**src/rtl/queue_fifo.sv**
```systemverilog
// Single-clock FIFO with a show-ahead read port: data_OUT is the current head entry.
// Optionally resets preloaded with DEPTH/2 .. DEPTH-1 (free-list use in rename).
module queue_fifo #(
  parameter int unsigned DATA_WIDTH = 8,
  parameter int unsigned ADDR_WIDTH = 4,
  parameter int unsigned SHOW_DEBUG = 0,
  parameter int unsigned INIT_CODE  = 0,
  parameter string       QUEUE_NAME = "QUEUE"
) (
  input  logic                  clk,
  input  logic                  reset,
  input  logic                  pushReq_IN,
  input  logic [DATA_WIDTH-1:0] data_IN,
  output logic                  fullFlag_OUT,
  input  logic                  popReq_IN,
  output logic [DATA_WIDTH-1:0] data_OUT,
  output logic                  emptyFlag_OUT,
  input  logic                  flush_IN
);

  localparam int unsigned Depth        = 2 ** ADDR_WIDTH;
  localparam int unsigned PreloadCount = (INIT_CODE != 0) ? Depth / 2 : 0;

  localparam logic [ADDR_WIDTH-1:0] TailRst  = ADDR_WIDTH'(PreloadCount);
  localparam logic [ADDR_WIDTH:0]   CountRst = (ADDR_WIDTH + 1)'(PreloadCount);
  localparam logic [ADDR_WIDTH:0]   CountMax = (ADDR_WIDTH + 1)'(Depth);

  logic [ADDR_WIDTH-1:0] head_q, head_d;
  logic [ADDR_WIDTH-1:0] tail_q, tail_d;
  logic [ADDR_WIDTH:0]   count_q, count_d;
  logic [DATA_WIDTH-1:0] mem_rd [Depth];

  logic full, empty;
  logic push_acc, pop_acc, wr_en;

  assign full  = (count_q == CountMax);
  assign empty = (count_q == '0);

  // Acceptance is judged on the pre-edge state, so push+pop on an empty queue only pushes
  // and push+pop on a full queue only pops.
  assign push_acc = pushReq_IN && !full;
  assign pop_acc  = popReq_IN && !empty;
  assign wr_en    = push_acc && !flush_IN;

  always_comb begin
    head_d  = head_q;
    tail_d  = tail_q;
    count_d = count_q;
    if (flush_IN) begin
      head_d  = '0;
      tail_d  = '0;
      count_d = '0;
    end else begin
      if (push_acc) begin
        tail_d = tail_q + 1'b1;
      end
      if (pop_acc) begin
        head_d = head_q + 1'b1;
      end
      unique case ({push_acc, pop_acc})
        2'b10:   count_d = count_q + 1'b1;
        2'b01:   count_d = count_q - 1'b1;
        default: count_d = count_q;
      endcase
    end
  end

  always_ff @(posedge clk or negedge reset) begin
    if (!reset) begin
      head_q  <= '0;
      tail_q  <= TailRst;
      count_q <= CountRst;
    end else begin
      head_q  <= head_d;
      tail_q  <= tail_d;
      count_q <= count_d;
    end
  end

  // Only the preloaded entries carry a reset; the rest are plain storage flops.
  for (genvar k = 0; k < Depth; k++) begin : g_mem
    logic [DATA_WIDTH-1:0] entry_q;
    logic                  entry_we;

    assign entry_we = wr_en && (tail_q == ADDR_WIDTH'(k));
    assign mem_rd[k] = entry_q;

    if (k < PreloadCount) begin : g_preload
      always_ff @(posedge clk or negedge reset) begin
        if (!reset) begin
          entry_q <= DATA_WIDTH'(PreloadCount + k);
        end else if (entry_we) begin
          entry_q <= data_IN;
        end
      end
    end else begin : g_plain
      always_ff @(posedge clk) begin
        if (entry_we) begin
          entry_q <= data_IN;
        end
      end
    end
  end

  assign data_OUT      = empty ? '0 : mem_rd[head_q];
  assign fullFlag_OUT  = full;
  assign emptyFlag_OUT = empty;

endmodule

```
**config.mk**
```make
export PLATFORM = ihp-sg13g2
export DESIGN_NAME = queue_fifo
export DESIGN_NICKNAME = d
export VERILOG_FILES = /design/src/rtl/queue_fifo.sv
export SDC_FILE = /design/constraint.sdc
export NUM_CORES = 1
export LEC_CHECK = 0
export CORE_MARGIN = 20
export CORE_UTILIZATION = 55
export CTS_CLUSTER_DIAMETER = 60
export DETAILED_ROUTE_END_ITERATION = 7
export DONT_BUFFER_PORTS = 1
export HOLD_SLACK_MARGIN = 0.03
export PLACE_DENSITY = 0.79
export REMOVE_ABC_BUFFERS = 1
export SETUP_SLACK_MARGIN = 0.5
export SKIP_CTS_REPAIR_TIMING = 1
export SLEW_MARGIN = 10
export SYNTH_ARGS = -nofsm -noshare
export SYNTH_HDL_FRONTEND = slang
export SYNTH_SLANG_ARGS = --single-unit
```
**constraint.sdc**
```tcl
create_clock -name clk -period 3 [get_ports clk]
set_input_delay 0.45 -clock clk [delete_from_list [all_inputs] [get_ports clk]]
set_output_delay 0.45 -clock clk [all_outputs]
set_load 0.03 [all_outputs]
```
==> flow_summary.yaml, run 1 <==
setup_path:
  crit_chain: "buf_1, buf_2, mux4_1, nand2b_1, o21ai_1, a221oi_1"
  r2r_cells: 6
  worstSetupPathType: "reg2out"
  critPathMaxFanout: 8
  crit_start: "head_q[0]$_DFFE_PN0P_"
  cp_top_family: "buffers and inverters"
  cp-end-kind: "primary output"
  timing.rr.start: "count_q[0]$_DFFE_PN0P_"
  required_ns: 2.55
  path_buf_inv: 2
  cp.depth: 6
  start_kind: "flop"
  cp.arrival_ns: 1.95
  crit_slowest_cell: "a221oi_1"
  slowest_delay_ns: 0.42
cts:
  cts_tree: "done"
  cts_max_level: 5
  cts_made_buffers: 49
  clkTransAtPathRegs_ns: 0.03
  clock_path_buffers: 3
  cts-root-buf: "buf_8"
  cts_sinks: 141
  worstSkewPairLatency_ns: 0.37
outcome:
  outcome: "finished, violations left"
  failed_checks: "fanout limit"
sta:
  hold_violations: 0
  tightest_slew_ns: 0.649
  slew_headroom_pct: 74.1
  clock_skew_ns: 0.00527
  setup_viol_count_final: 0
  drv_slew: 0
  drv_fanout: 1
  fin_crit_ns: 2.40
  fmax_mhz: 416
  rsz0062_at_grt: "false"
  tns_ns: 0
  period_share_pct: 80.1
yosys:
  synth.distinct_cells: 31
  synth_area_sq_mm: 0.0125
  syn_avg_cell_area_sq_um: 24.9
  syn_inst: 503
  yosysWarnings: 1
  synthTopCellsByArea: "dfrbpq_1 (55%), mux2_1 (20%), mux4_1 (9.7%)"
  synth-seq-area-share_pct: 55.2
  synth_area_leader_cell: "dfrbpq_1"
  yosys_register_bits: 141
  yosys.area.top_type_share_pct: 55.2
hold_path:
  holdPathStages: 1
  hold_path_class: "in2reg"
  hp-start: "flush_IN"
layout:
  drive_gt1_share_pct: 8.02
  areaGrowthSynthToFinish_pct: 16.9
  final_common_cell: "dfrbpq_1"
  fin_nets: 663
  final_cell_mix: "dfrbpq_1 (141), mux2_1 (140), tiehi (128)"
  final_util_pct: 65.9
  diodes: 0
routing:
  vias_per_cell: 6.18
  ant_nets: 0
  routedWlPerCell_microns: 30.8
  drtIter0Drc: 165
  wirelength_mm: 20.3
  vias: 4088
  drc: 0
  dr.pass1.iters: 4
global_route:
  grt_pass1_wl_mm: 31.8
  grt_pass1_vias: 4439
  grt_max_degree: 18
  grt_use_total_pct: 7.75
  top_usage_layer: "Metal2"
  grt-ovfl-total: 0
  grt_use_metal4_pct: 0
  antenna_found_initial: 0
  grtUsagemetal2_pct: 19.6
  gr-usage-metal3_pct: 12.3
floorplanning:
  dieArea_sq_mm: 0.0364
  fp.dieH_microns: 191
  ios: 23
  design.core.area_sq_mm: 0.0222
  start_util_pct: 56.4
  well_tap_count: 0
  row_count: 39
  dieWidth_microns: 191
pwr:
  power.leakage_uw: 0.582
  p_per_area_mw_per_mm2: 371
  ir_worst_vdd_v: 0.00886
place:
  gp_congestion: 0.463
  port-buffer-count: 0
  hpwl_mm: 13.8
run:
  cap_violations: 0
-- cell usage after synthesis --
master	count
nor4_1	2
o21ai_1	13
nor4_2	1
nor2b_2	1
a22oi_1	1
and3_1	6
nor2_1	22
or4_1	1
and4_1	2
xor2_1	1
a21oi_1	8
inv_1	7
tiehi	1
a21oi_2	1
and2_1	2
dfrbpq_1	141
buf_4	18
buf_1	30
a21o_1	1
nand3_1	6
nand2_1	8
nand2b_1	9
nor2b_1	6
nand4_1	6
mux4_1	32
buf_2	14
xnor2_1	4
mux2_1	140
a221oi_1	10
or3_1	2
nor3_1	7
-- report_power, final --
part / switching [uW] / internal, uW
sequential: 51.5 / 2730
clock: 676 / 1590
combinational: 162 / 226
-- path summary, 6_finish.rpt --
| check | slack (ns) | end |
|---|---|---|
| max | 0.60 | data_OUT[1] |
| min | 0.14 | count_q[4]$_DFFE_PN0P_ |
| max reg2reg | 1.26 | g_mem[6].entry_q[7]$_DFFE_PP_ |
| min reg2reg | 0.32 | g_mem[14].entry_q[0]$_DFFE_PP_ |
| max in group asynchronous | 2.79 | head_q[2]$_DFFE_PN0P_ |
| min in group asynchronous | 0.18 | count_q[4]$_DFFE_PN0P_ |
-- routing by layer --
layer   wire length, microns  vias to the layer above
Metal5                     0                        -
Metal1                     -                     2141
Metal4                   403                        0
Metal2                 11000                     1898
Metal3                  8890                       49
-- sequential cells by signal, summed over array words and instances, names as in the netlist --
| register | flops |
|---|---|
| count_q | 5 |
| g_mem.entry_q | 128 |
| head_q | 4 |
| tail_q | 4 |
-- layout make-up --
class                      instances  area, sq um
fill                             956         7580
sequential                       141         6910
multi-input combinational        292         4960
clock buffer                      49         1500
tie                              128          929
timing repair buffer              31          227
clock inverter                    13         70.8
inverter                           7         38.1
-- cells by family (layout without fill, tap and decap cells) --
| family | after synthesis | after routing | share of synthesized area, % |
|---|---|---|---|
| DFF | 141 | 141 | 55.2 |
| buffers and inverters | 69 | 100 | 5.14 |
| AOI/OAI and AO/OA | 34 | 34 | 2.98 |
| other | 1 | 128 | 0.0580 |
| xor gates and xnor gates | 5 | 5 | 0.580 |
| muxes | 172 | 172 | 30.0 |
| and+or+nand+nor | 81 | 81 | 6.04 |
-- metrics by stage --
stage | hold slack [ns] | setup WS, ns | instance area (sq um) | power, uW | cells
CTS | 0.127 | 0.579 | 14600 | 5450 | 661
global route | 0.123 | 0.501 | 14600 | 5580 | 661
detailed placement | 0.306 | 0.969 | 13100 | 3180 | 599
floorplan | 0.299 | 0.985 | 12800 | 3110 | 568
finish | 0.138 | 0.596 | 14600 | 5440 | 661
global placement | 0.304 | 1.03 | 13100 | 3170 | 599
Note: power is estimated with default switching activity, not from simulation.
==> inputs of run 2 (changes only) <==
- PLACE_DENSITY: 0.79 -> 0.82
- clock period: 3 -> 2.2 ns (I/O delays scaled with it)
==> run 2 against run 1 <==
The flow still finishes with violations (fanout limit); clock skew is 0.0035 ns higher; combinational power grew 56%; via count up 11%; clock-buffer cell count did not move; flip-flop and latch count unchanged; critical path depth up 1; non-clock buffer count up 43; sequential share of layout area shrank 2.1 points; routed wire length is 11% higher; critical path type unchanged; largest power group unchanged.
==> flow_summary.yaml, run 2 (synthesized netlist as in run 1, its figures left out) <==
floorplanning:
  well_tap_count: 0
  dieArea_sq_mm: 0.0364
  dieWidth_microns: 191
  fp.dieH_microns: 191
  row_count: 39
  ios: 23
  design.core.area_sq_mm: 0.0222
  start_util_pct: 56.4
place:
  gp_congestion: 0.494
  dpl_cell_area_sq_mm: 0.0131
  hpwl_mm: 14.6
  port-buffer-count: 0
  post-place-ws_ns: 0.165
outcome:
  outcome: "finished, violations left"
  failed_checks: "fanout limit"
pwr:
  p_per_area_mw_per_mm2: 490
  power.leakage_uw: 0.565
  pwr-share-seq_pct: 50.5
  pwr-share-clk_pct: 41.5
  p_int_uw: 6250
  sw_frac_of_total_pct: 16.8
  pwr-share-comb_pct: 8.0
  p_switching_uw: 1260
  ir_worst_vdd_v: 0.00553
setup_path:
  path_buf_inv: 3
  critPathMostFrequentCell: "buf_1"
  slowest_delay_ns: 0.27
  cp-end-kind: "primary output"
  worstSetupPathType: "reg2out"
  start_kind: "flop"
  crit_slowest_cell: "mux4_1"
  cp_top_family: "multiplexers"
  cp.arrival_ns: 1.52
  required_ns: 1.87
  critPathMaxFanout: 3
  crit_chain: "buf_8, buf_1, mux4_1, mux2_1, nor2_1, a221oi_1, buf_1"
sta:
  tns_ns: 0
  drv_fanout: 2
  clock_skew_ns: 0.00877
  worst_slack_ns: 0.355
  slew_headroom_pct: 75.4
  drv_slew: 0
  setup_viol_count_final: 0
  hold_violations: 0
  rsz0062_at_grt: "true"
  fin_crit_ns: 1.85
  fmax_mhz: 542
  period_share_pct: 83.9
  tightest_slew_ns: 0.617
cts:
  worstSkewPairLatency_ns: 0.37
  cts_sinks: 141
  cts-root-buf: "buf_8"
  cts_tree: "done"
  clock_path_buffers: 3
  cts_made_buffers: 49
  cts_max_level: 5
  clkTransAtPathRegs_ns: 0.02
layout:
  largest_reg_flops: 128
  final_util_pct: 69.0
  final_common_cell: "mux2_1"
  fin_nets: 706
  drive_gt1_share_pct: 13.8
  regMostFlops: "g_mem.entry_q"
  final_cell_mix: "mux2_1 (140), dfrbpq_1 (138), tiehi (128)"
  reg_top3: "g_mem.entry_q x128, count_q x5"
  design_area_sq_mm: 0.0153
  areaGrowthSynthToFinish_pct: 22.4
  final.fill_count: 873
  diodes: 0
global_route:
  grt-ovfl-total: 0
  grt_max_degree: 18
  grt_pass1_vias: 4540
  antenna_found_initial: 0
  grt_use_total_pct: 8.20
  grt_pass1_wl_mm: 33.0
hold_path:
  hold_path_class: "in2reg"
routing:
  vias: 4536
  ant_nets: 0
  drtIter0Drc: 214
  drc: 0
  dr.pass1.iters: 5
  vias_per_cell: 6.44
  wirelength_mm: 22.6
  routedWlPerCell_microns: 32.1
run:
  cap_violations: 0
run 2: cell type report:
type | instances | area [sq um] | area share (%)
Multi-Input combinational cell | 292 | 5000 | 32.6
Clock inverter | 13 | 70.8 | 0.462
Inverter | 7 | 38.1 | 0.249
Tie cell | 128 | 929 | 6.06
Sequential cell | 141 | 6910 | 45.1
Clock buffer | 49 | 1500 | 9.81
Timing Repair Buffer | 74 | 873 | 5.69
run 2: path summary, 6_finish.rpt:
check | from | endpoint | slack [ns] | cells past startpoint
min | flush_IN | count_q[0]$_DFFE_PN0P_ | 0.09 | 2
max | head_q[3]$_DFFE_PN0P_ | data_OUT[5] | 0.35 | 7
min in group asynchronous | reset | head_q[0]$_DFFE_PN0P_ | 0.47 | 1
max in group asynchronous | reset | head_q[2]$_DFFE_PN0P_ | 1.54 | 1
max reg2reg | count_q[1]$_DFFE_PN0P_ | g_mem[15].entry_q[6]$_DFFE_PP_ | 0.57 | 5
min reg2reg | g_mem[6].entry_q[6]$_DFFE_PP_ | g_mem[6].entry_q[6]$_DFFE_PP_ | 0.31 | 1
run 2: per-stage QoR:
stage	cells	hold WS (ns)	power, uW
finish	704	0.0876	7510
global placement	606	0.308	4350
detailed placement	606	0.310	4370
global route	704	0.0425	7710
floorplan	568	0.299	4240
CTS	668	-0.0122	7470
run 2: power by group through the flow:
stage	registers [uW]	clock network (uW)	logic (uW)
after CTS	3790	3120	554
after global placement	3810	0	535
after global routing	3800	3260	646
after detailed placement	3820	0	547
after floorplan	3810	0	430
final	3790	3110	605
run 2: metal layers:
layer   routed length [microns]  part of all wire [%]  track usage [%]
Metal2                    11400                    51             19.7
Metal3                     9940                    44             13.5
Metal4                     1230                   5.4            0.433
Metal5                        0                     0                0
==> inputs of run 3 (changes only) <==
- PLACE_DENSITY: 0.82 -> 0.79
- clock period: 2.2 -> 1.79 ns (I/O delays scaled with it)
==> run 3 against run 2 <==
The flow still finishes with violations (fanout limit); cell area grew 4.5%; combinational power is 38% higher; die area is the same; clock skew increased by 0.0020 ns; cell count increased by 3.6%; worst hold slack got worse by 0.057 ns; setup slack got worse by 0.27 ns; non-clock buffer count rose by 25.
==> flow_summary.yaml, run 3 (synthesized netlist as in run 1, its figures left out) <==
outcome:
  outcome: "finished, violations left"
  failed_checks: "fanout limit"
sta:
  drv_slew: 0
  clock_skew_ns: 0.0108
  fin_crit_ns: 1.71
  slew_headroom_pct: 84.2
  drv_fanout: 6
  setup_viol_count_final: 0
  tightest_slew_ns: 0.396
  fmax_mhz: 586
  fin_hold_ws_ns: 0.0311
  rsz0062_at_grt: "true"
  period_share_pct: 95.3
  hold_violations: 0
routing:
  drc: 0
  dr.pass1.iters: 5
  routedWlPerCell_microns: 32.1
  drtIter0Drc: 374
  vias: 4619
  wirelength_mm: 23.4
  ant_nets: 0
  vias_per_cell: 6.34
layout:
  seqCellArea_sq_mm: 0.00691
  drive_gt1_share_pct: 16.2
  areaGrowthSynthToFinish_pct: 27.9
  fin_nets: 731
  largest_reg_flops: 128
  final_cell_mix: "mux2_1 (140), dfrbpq_1 (138), tiehi (128)"
  final.fill_count: 824
  final_util_pct: 72.1
  diodes: 0
  regMostFlops: "g_mem.entry_q"
  multi_input_area_sq_mm: 0.00500
  design_area_sq_mm: 0.0160
  final_common_cell: "mux2_1"
  reg_top3: "g_mem.entry_q x128, count_q x5"
global_route:
  antenna_found_initial: 0
  grt_max_degree: 18
  grt_pass1_vias: 4580
  grt_use_total_pct: 7.80
  grt_pass1_wl_mm: 31.9
  grt-ovfl-total: 0
place:
  port-buffer-count: 0
  hpwl_mm: 13.7
  dpl_cell_area_sq_mm: 0.0133
  gp_congestion: 0.462
floorplanning:
  start_util_pct: 56.4
  ios: 23
  dieArea_sq_mm: 0.0364
  row_count: 39
  fp.dieH_microns: 191
  dieWidth_microns: 191
  well_tap_count: 0
  design.core.area_sq_mm: 0.0222
setup_path:
  critPathMaxFanout: 8
  timing.rr.start: "count_q[2]$_DFFE_PN0P_"
  required_ns: 1.52
  crit_start: "head_q[0]$_DFFE_PN0P_"
  start_kind: "flop"
  cp.arrival_ns: 1.44
  cp-end-kind: "primary output"
  worstSetupPathType: "reg2out"
cts:
  cts_max_level: 5
  clock_path_buffers: 3
  worstSkewPairLatency_ns: 0.37
  cts-root-buf: "buf_8"
  cts_sinks: 141
  cts_made_buffers: 49
  cts_tree: "done"
  clkTransAtPathRegs_ns: 0.03
pwr:
  p_switching_uw: 1580
  p_int_uw: 7730
  pwr-share-comb_pct: 9.0
  power.leakage_uw: 0.541
  sw_frac_of_total_pct: 17.0
  pwr-share-seq_pct: 50.0
  p_per_area_mw_per_mm2: 581
  ir_worst_vdd_v: 0.00381
  pwr-share-clk_pct: 41.0
hold_path:
  hp-start: "data_IN[6]"
  hold_path_class: "in2reg"
run:
  cap_violations: 0
==> run 3: changes by cell type in the layout (fill, tap and decap cells not counted), sizes merged <==
cell and change:
dlygate4sd3 +18, buf +7
==> run 3: critical path, cell delays in order, from the launching register on <==
cell	delay [ns]
dfrbpq_2	0.21
buf_16	0.10
buf_16	0.07
mux4_1	0.19
nand2b_1	0.07
o21ai_1	0.09
a221oi_1	0.18
buf_4	0.16
==> run 3: power by group through the flow <==
stage                     Combinational, uW  Sequential, uW  Clock, uW
after floorplan                         529            4680          0
after global placement                  677            4680          0
after detailed placement                685            4680          0
after CTS                               696            4650       3820
after global routing                    894            4670       4000
final                                   837            4660       3820
==> run 3: metal layers <==
layer | up-vias | global-route usage [%] | wire length [microns]
Metal5 | - | 0 | 0
Metal4 | 0 | 0 | 814
Metal3 | 146 | 12.1 | 10300
Metal2 | 2183 | 20.0 | 12300
Metal1 | 2290 | - | -
==> run 3: worst paths after layout <==
| kind | slack, ns | end | depth (start not counted) |
|---|---|---|---|
| setup / recovery | 0.08 | data_OUT[1] | 7 |
| hold / removal | 0.03 | g_mem[8].entry_q[6]$_DFFE_PP_ | 1 |
| hold reg to reg | 0.31 | g_mem[10].entry_q[1]$_DFFE_PP_ | 1 |
| setup reg to reg | 0.47 | g_mem[15].entry_q[7]$_DFFE_PP_ | 5 |
| max in group asynchronous | 1.03 | count_q[2]$_DFFE_PN0P_ | 1 |
| min in group asynchronous | 0.73 | head_q[0]$_DFFE_PN0P_ | 1 |
==> run 3: area by class of cell <==
cell class / instances / share of cell area [%]
flip-flops and latches: 141 / 43.2
multi-input cells: 292 / 31.2
repair buffers: 99 / 9.71
clock buffers: 49 / 9.39
tie cells: 128 / 5.80
clock inverters: 13 / 0.442
inverters: 7 / 0.238
==> run 3: stage by stage <==
stage,setup WS (ns),cells,setup TNS (ns),power [uW]
after global placement,0.115,620,0,5350
final,0.0849,729,0,9310
after floorplan,-0.0431,568,-0.345,5210
after global routing,-0.0393,729,-0.0824,9560
after detailed placement,0.0317,620,0,5370
after CTS,-0.132,682,-0.743,9170
